`src/rtl/multicycle_controller.sv`:
```
// Multi-cycle MIPS main controller.
// Sequences each instruction through FETCH/DECODE/EXEC/MEM/WB and drives the
// shared-ALU, single-memory datapath. FETCH and MEM stretch on mem_ready; a
// wait-cycle watchdog (MEM_TIMEOUT, 0 = off) halts the machine with a sticky
// bus_err when memory never answers.
//
// Optional feature (macro MULTICYCLE_ILLEGAL_TRAP_EN): an unknown
// opcode/funct in EXEC pulses illegal_o for one cycle and halts. Without the
// macro the port is absent and unknown instructions run as a 3-cycle NOP.
//
// Ports:
//   clk, reset        rising-edge clock, synchronous active-low reset
//   OpCode, Funct     IR[31:26] / IR[5:0]
//   mem_ready         memory completes the current access this cycle
//   PCWrite .. PCSource  datapath mux selects and enables
//   bus_err           sticky watchdog error
//   state_o           current state (debug)
//   illegal_o         illegal-instruction pulse (trap build only)
module multicycle_controller #(
  parameter int unsigned MEM_TIMEOUT = 15,
  parameter int unsigned TCNT_W      = 4
) (
  input  logic       clk,
  input  logic       reset,
  input  logic [5:0] OpCode,
  input  logic [5:0] Funct,
  input  logic       mem_ready,
  output logic       PCWrite,
  output logic       PCWriteCond,
  output logic [2:0] Branch,
  output logic       IorD,
  output logic       MemRead,
  output logic       MemWrite,
  output logic       IRWrite,
  output logic [1:0] MemtoReg,
  output logic [1:0] RegDst,
  output logic       RegWrite,
  output logic       ExtOp,
  output logic       LuiOp,
  output logic [1:0] ALUSrcA,
  output logic [1:0] ALUSrcB,
  output logic [3:0] ALUOp,
  output logic [1:0] PCSource,
  output logic       bus_err,
  output logic [2:0] state_o
`ifdef MULTICYCLE_ILLEGAL_TRAP_EN
  ,
  output logic       illegal_o
`endif
);

  typedef enum logic [2:0] {
    StFetch  = 3'd0,
    StDecode = 3'd1,
    StExec   = 3'd2,
    StMem    = 3'd3,
    StWb     = 3'd4,
    StHalt   = 3'd5
  } state_e;

  typedef enum logic [3:0] {
    ClsRalu, ClsRshift, ClsIalu, ClsLoad, ClsStore, ClsBranch,
    ClsJ, ClsJal, ClsJr, ClsJalr, ClsIllegal
  } cls_e;

  // Last wait cycle index before the watchdog fires (counter counts prior waits).
  localparam int unsigned      LastWaitInt = (MEM_TIMEOUT == 0) ? 0 : MEM_TIMEOUT - 1;
  localparam logic [TCNT_W-1:0] LastWait   = TCNT_W'(LastWaitInt);

  state_e            state_q, state_d;
  logic [TCNT_W-1:0] wcnt_q, wcnt_d;
  logic              bus_err_q, bus_err_d;
  cls_e              cls;
  logic              waiting;
  logic              timeout;

  // Instruction class from the IR fields.
  always_comb begin
    cls = ClsIllegal;
    case (OpCode)
      6'h00: begin
        case (Funct)
          6'h20, 6'h21, 6'h22, 6'h23, 6'h24,
          6'h25, 6'h26, 6'h27, 6'h2a, 6'h2b: cls = ClsRalu;
          6'h00, 6'h02, 6'h03:               cls = ClsRshift;
          6'h08:                             cls = ClsJr;
          6'h09:                             cls = ClsJalr;
          default:                           cls = ClsIllegal;
        endcase
      end
      6'h08, 6'h09, 6'h0a, 6'h0b, 6'h0c, 6'h0f: cls = ClsIalu;
      6'h23:                                    cls = ClsLoad;
      6'h2b:                                    cls = ClsStore;
      6'h01, 6'h04, 6'h05, 6'h06, 6'h07:        cls = ClsBranch;
      6'h02:                                    cls = ClsJ;
      6'h03:                                    cls = ClsJal;
      default:                                  cls = ClsIllegal;
    endcase
  end

  assign waiting = ((state_q == StFetch) || (state_q == StMem)) && !mem_ready;
  assign timeout = (MEM_TIMEOUT != 0) && waiting && (wcnt_q >= LastWait);

  // Next-state logic.
  always_comb begin
    state_d = state_q;
    case (state_q)
      StFetch: begin
        if (mem_ready)    state_d = StDecode;
        else if (timeout) state_d = StHalt;
      end
      StDecode: state_d = StExec;
      StExec: begin
        case (cls)
          ClsRalu, ClsRshift, ClsIalu: state_d = StWb;
          ClsLoad, ClsStore:           state_d = StMem;
`ifdef MULTICYCLE_ILLEGAL_TRAP_EN
          ClsIllegal:                  state_d = StHalt;
`endif
          default:                     state_d = StFetch;
        endcase
      end
      StMem: begin
        if (mem_ready)    state_d = (cls == ClsLoad) ? StWb : StFetch;
        else if (timeout) state_d = StHalt;
      end
      StWb:    state_d = StFetch;
      StHalt:  state_d = StHalt;
      default: state_d = StFetch;
    endcase
  end

  // Wait counter: counts stalled cycles within one state, saturating.
  always_comb begin
    wcnt_d = wcnt_q;
    if (state_d != state_q)           wcnt_d = '0;
    else if (waiting && wcnt_q != '1) wcnt_d = wcnt_q + TCNT_W'(1);
  end

  assign bus_err_d = bus_err_q | timeout;

  always_ff @(posedge clk) begin
    if (!reset) begin
      state_q   <= StFetch;
      wcnt_q    <= '0;
      bus_err_q <= 1'b0;
    end else begin
      state_q   <= state_d;
      wcnt_q    <= wcnt_d;
      bus_err_q <= bus_err_d;
    end
  end

  // Control outputs.
  always_comb begin
    PCWrite     = 1'b0;
    PCWriteCond = 1'b0;
    Branch      = 3'b000;
    IorD        = 1'b0;
    MemRead     = 1'b0;
    MemWrite    = 1'b0;
    IRWrite     = 1'b0;
    MemtoReg    = 2'b00;
    RegDst      = 2'b00;
    RegWrite    = 1'b0;
    ExtOp       = 1'b0;
    LuiOp       = 1'b0;
    ALUSrcA     = 2'b00;
    ALUSrcB     = 2'b00;
    ALUOp       = 4'b0000;
    PCSource    = 2'b00;
    case (state_q)
      StFetch: begin
        MemRead = 1'b1;
        ALUSrcB = 2'b01;
        IRWrite = mem_ready;
        PCWrite = mem_ready;
      end
      StDecode: begin
        // Precompute the branch target into ALUOut.
        ALUSrcB = 2'b11;
        ExtOp   = 1'b1;
      end
      StExec: begin
        ALUOp[3] = OpCode[0];
        if (OpCode == 6'h00)                         ALUOp[2:0] = 3'b010;
        else if (cls == ClsBranch)                   ALUOp[2:0] = 3'b001;
        else if (OpCode == 6'h0c)                    ALUOp[2:0] = 3'b100;
        else if (OpCode == 6'h0a || OpCode == 6'h0b) ALUOp[2:0] = 3'b101;
        case (cls)
          ClsRalu: ALUSrcA = 2'b01;
          ClsRshift: ALUSrcA = 2'b10;
          ClsIalu: begin
            ALUSrcA = 2'b01;
            ALUSrcB = 2'b10;
            ExtOp   = 1'b1;
            LuiOp   = (OpCode == 6'h0f);
          end
          ClsLoad, ClsStore: begin
            ALUSrcA = 2'b01;
            ALUSrcB = 2'b10;
            ExtOp   = 1'b1;
          end
          ClsBranch: begin
            ALUSrcA     = 2'b01;
            Branch      = OpCode[2:0];
            PCWriteCond = 1'b1;
            PCSource    = 2'b01;
          end
          ClsJ, ClsJal: begin
            PCWrite  = 1'b1;
            PCSource = 2'b10;
            if (cls == ClsJal) begin
              RegWrite = 1'b1;
              RegDst   = 2'b10;
              MemtoReg = 2'b10;
            end
          end
          ClsJr, ClsJalr: begin
            PCWrite  = 1'b1;
            PCSource = 2'b11;
            if (cls == ClsJalr) begin
              RegWrite = 1'b1;
              RegDst   = 2'b01;
              MemtoReg = 2'b10;
            end
          end
          default: ;
        endcase
      end
      StMem: begin
        IorD     = 1'b1;
        MemRead  = (cls == ClsLoad);
        MemWrite = (cls == ClsStore);
      end
      StWb: begin
        RegWrite = 1'b1;
        case (cls)
          ClsIalu: MemtoReg = 2'b01;
          ClsRalu, ClsRshift: begin
            RegDst   = 2'b01;
            MemtoReg = 2'b01;
          end
          default: ;
        endcase
      end
      default: ;
    endcase
    // Reset aborts the instruction: no strobe may escape in the reset cycle.
    if (!reset) begin
      PCWrite     = 1'b0;
      PCWriteCond = 1'b0;
      Branch      = 3'b000;
      IorD        = 1'b0;
      MemRead     = 1'b0;
      MemWrite    = 1'b0;
      IRWrite     = 1'b0;
      MemtoReg    = 2'b00;
      RegDst      = 2'b00;
      RegWrite    = 1'b0;
      ExtOp       = 1'b0;
      LuiOp       = 1'b0;
      ALUSrcA     = 2'b00;
      ALUSrcB     = 2'b00;
      ALUOp       = 4'b0000;
      PCSource    = 2'b00;
    end
  end

  assign bus_err = bus_err_q & reset;
  assign state_o = state_q;

`ifdef MULTICYCLE_ILLEGAL_TRAP_EN
  assign illegal_o = reset && (state_q == StExec) && (cls == ClsIllegal);
`endif

endmodule

```
`config.mk`:
```
export PLATFORM = asap7
export DESIGN_NAME = multicycle_controller
export DESIGN_NICKNAME = d
export VERILOG_FILES = /design/src/rtl/multicycle_controller.sv
export SDC_FILE = /design/constraint.sdc
export NUM_CORES = 1
export LEC_CHECK = 0
export BUFFER_PORTS_ARGS = -buffer_cell BUFx4_ASAP7_75t_R
export CORE_MARGIN = 1
export CORE_UTILIZATION = 35
export CORNER = BC
export DETAILED_ROUTE_END_ITERATION = 16
export HOLD_SLACK_MARGIN = 2.0
export PLACE_DENSITY_LB_ADDON = 0.15
export SKIP_LAST_GASP = 1
export SLEW_MARGIN = 15
export SYNTH_ARGS = -nofsm -noshare
export SYNTH_HDL_FRONTEND = slang
export SYNTH_SLANG_ARGS = --single-unit
```
`constraint.sdc`:
```
# times in ps, capacitances in fF
create_clock -name clk -period 560 [get_ports clk]
set_input_delay 56 -clock clk [delete_from_list [all_inputs] [get_ports clk]]
set_output_delay 56 -clock clk [all_outputs]
set_load 0.5 [all_outputs]
```
==> summary.txt <==
Outcome
  • Status: completed

Worst setup path
  • R2r setup slk: 331 ps
  • WS Path Type: reg -> out
  • Reg2reg end: wcnt_q[2]
  • R2R depth: 6
  • Max incr delay on CP: 66 ps
  • Slowest CP cell: DFFHQNx1
  • CP max FO: 14
  • CP Launch Type: flop
  • WP data required: 504 ps
  • Cell mode on critical path: AND3x1
  • Crit path max-delay family: simple AND/OR/NAND/NOR gates
  • FF-to-FF Start: state_o[0]
  • Bufs and invs on worst path: 2
  • Arrival @ worst endpoint: between 200 and 300 ps
  • CP Cell Sequence: INVx1, AND2x2, AND3x1, AND3x1, AND5x1, BUFx4
  • CP endpoint kind: primary output

Global routing
  • First-pass GRT wire length: 676 um
  • Largest net degree at the start of global routing: 15
  • Vias in the first global route: 1,545
  • Aggregate global routing overflow: 0
  • Total routing usage reported by global routing: 6.50%

Worst hold path
  • Hold path depth: 2
  • Min-delay src: bus_err_q
  • HP Class: reg -> reg
  • End of the worst hold path: bus_err_q

Logic synthesis
  • Sequential area share after synthesis: between 10% and 20%
  • Dominant cell type by area after synthesis: DFFHQNx1
  • Synth area leaders: DFFHQNx1 14%, AND3x1 9.9%, AO21x1 9.9%
  • Cells after Synth: 160
  • Flop and latch count out of synthesis: 8
  • Syn nets: 175
  • Netlist cell types: 34
  • Yosys warns: 1
  • Post-synth top area share: 13.8%
  • Synthesized area per cell: ~0.11 um^2
  • Netlist Area Pre-Place: 16.9 um^2

Clocking
  • Hold buffers post-CTS: 0
  • Clock transition at the registers of the reported paths: about 12 ps
  • Clock Path Buffers: 2
  • CTS Buf Count: 3
  • CTS tree: built
  • Root buffer cell: BUFx2
  • Post-CTS setup buffers: 0
  • Cts repair resizes: 0
  • H-Tree Depth: 1
  • Sink Count: 8
  • Skew-Pair Late Insertion Delay: 28 ps

Drt
  • Routed len/inst: 1.69 um
  • Drt pass-1 iters: 3
  • Drt first-iter violations: 52
  • DR vias: 1,632
  • DR DRC count: 0
  • Via-to-Cell Ratio: 6.66
  • DRT Wirelength: 414 um
  • DRT antenna net count: 0

Pwr
  • Leakage power: 14.4 nW
  • Power density over the cells: ~3000 nW/um^2
  • Worst VDD drop: 0.527 mV

Floorplanning
  • Core Region: 46.7 um^2
  • # rows: 25
  • Io pins: 45
  • Die width: 8.94 um
  • Die height: 8.94 um
  • Initial core utilization: 36.2%
  • Die area: around 80 um^2

Timing
  • Tightest Pin Transition: 78.3 ps
  • Clock skew: 1.37 ps
  • Final setup viols: 0
  • Crit share post-route: 56.8%
  • Tmin final: 318 ps
  • Unrepaired setup endpoints after global routing: no
  • Slew Limit Fails: 0
  • Max frequency: 3140 MHz
  • Final Hold Fails: 0
  • Fin Setup TNS: 0 ps
  • Max_slew headroom: 75.5%
  • Final setup margin: 242 ps

Layout
  • Layout Nets: 212
  • Ant. Diodes: 0
  • Area growth from synthesis to final layout: 29.5%
  • Number of fill cells: 284
  • Ratio of cells with drive above 1 in the final layout: about 45%

Placement
  • DP HPWL: 341 um
  • PortBufs: 44
  • Dpl ws: 267 ps
  • Routability congestion estimate: 0.511

Job
  • MaxCap Viol Count: 0
-- worst min-delay path: cells and delay by family, from the launching register on --
family | cells | cell delay [ps]
DFF | 1 | 35
buffers and inverters | 1 | 7
AOI/OAI and AO/OA | 1 | 16
-- synth_stat cells --
cell,count
AO221x1,1
BUFx3,3
AOI221x1,2
AOI21x1,6
AO211x2,1
OR2x2,3
AND3x1,19
OR5x1,1
BUFx6f,2
NOR2x1,11
XOR2x2,1
OR3x2,1
OR4x1,1
AOI211x1,1
AND4x1,4
OA211x2,4
NAND2x1,4
AO32x1,3
OR4x2,2
OA21x2,12
BUFx2,4
INVx1,13
DFFHQNx1,8
AND2x2,15
OAI21x1,3
AO22x1,2
AO21x1,19
NOR3x1,1
INVx2,1
BUFx5,1
AND5x1,2
BUFx4f,2
NAND2x2,1
OR3x1,6
-- routing by layer --
layer / global-route usage [%] / vias to the layer above / wire [um]
M6: 0 / 0 / 0
M4: 2.73 / 24 / 33
M7: 0 / - / 0
M5: 2.14 / 0 / 19
M2: 12.8 / 877 / 148
M3: 13.8 / 83 / 213
M1: - / 648 / -
-- logic make-up after synthesis --
group	after synthesis	share of synthesized area [%]
flip-flops	8	13.8
buffers and inverters	26	10.8
XOR/XNOR	1	0.951
AO/OA/AOI/OAI	54	35.4
AND/OR/NAND/NOR	71	39.0
-- layout by cell type, fill, tap and decap left out --
cell type and instances:
AND2x2 15, AND3x1 19, AND4x1 4, AND5x1 2, AO211x2 1, AO21x1 19
AO221x1 1, AO22x1 2, AO32x1 3, AOI211x1 1, AOI21x1 6, AOI221x1 2
BUFx2 3, BUFx4 44, DFFHQNx1 8, INVx1 13, INVx2 1, NAND2x1 4
NAND2x2 1, NOR2x1 11, NOR3x1 1, OA211x2 4, OA21x2 12, OAI21x1 3
OR2x2 3, OR3x1 6, OR3x2 1, OR4x1 1, OR4x2 2, OR5x1 1
XOR2x2 1
-- layout make-up --
type | instances | area, um^2 | area share, %
clock buffers | 3 | 0.219 | 1.00
well taps | 50 | 1.46 | 6.68
inverters | 14 | 0.627 | 2.87
repair buffers | 44 | 4.49 | 20.6
multi-input cells | 126 | 12.7 | 58.2
flip-flops and latches | 8 | 2.33 | 10.7
-- registers in the layout, indices dropped and copies added, names as in the netlist --
| signal | cells |
|---|---|
| state_o | 3 |
| bus_err_q | 1 |
| wcnt_q | 4 |
-- stage by stage --
stage	std cells	cell area (um^2)	utilization (%)	hold WS [ps]	power (W)
final	245	21.8	46.8	46.5	0.0000661
after global placement	242	21.6	46.3	46.1	0.0000513
after CTS	245	21.8	46.8	46.7	0.0000661
after floorplan	160	16.9	-	45.2	0.0000447
after global routing	245	21.8	46.8	48.6	0.0000680
after detailed placement	242	21.6	46.3	46.0	0.0000516
-- where the power goes --
group	switching, W	internal [W]	total, W
sequential	0.00000157	0.0000223	0.0000239
clock	0.00000783	0.00000720	0.0000150
combinational	0.0000133	0.0000138	0.0000271
-- how the worst max path moves through the flow --
stage / from / to / slack [ps] / cells after the start
floorplan: OpCode[3] / MemtoReg[1] / 303 / 7
global placement: OpCode[3] / PCSource[1] / 267 / 8
detailed placement: OpCode[3] / PCSource[1] / 267 / 8
CTS: state_o[1] / LuiOp / 243 / 6
global route: state_o[1] / LuiOp / 232 / 6
finish: state_o[1] / LuiOp / 242 / 6
No activity file was read; power rests on OpenSTA's default activity.
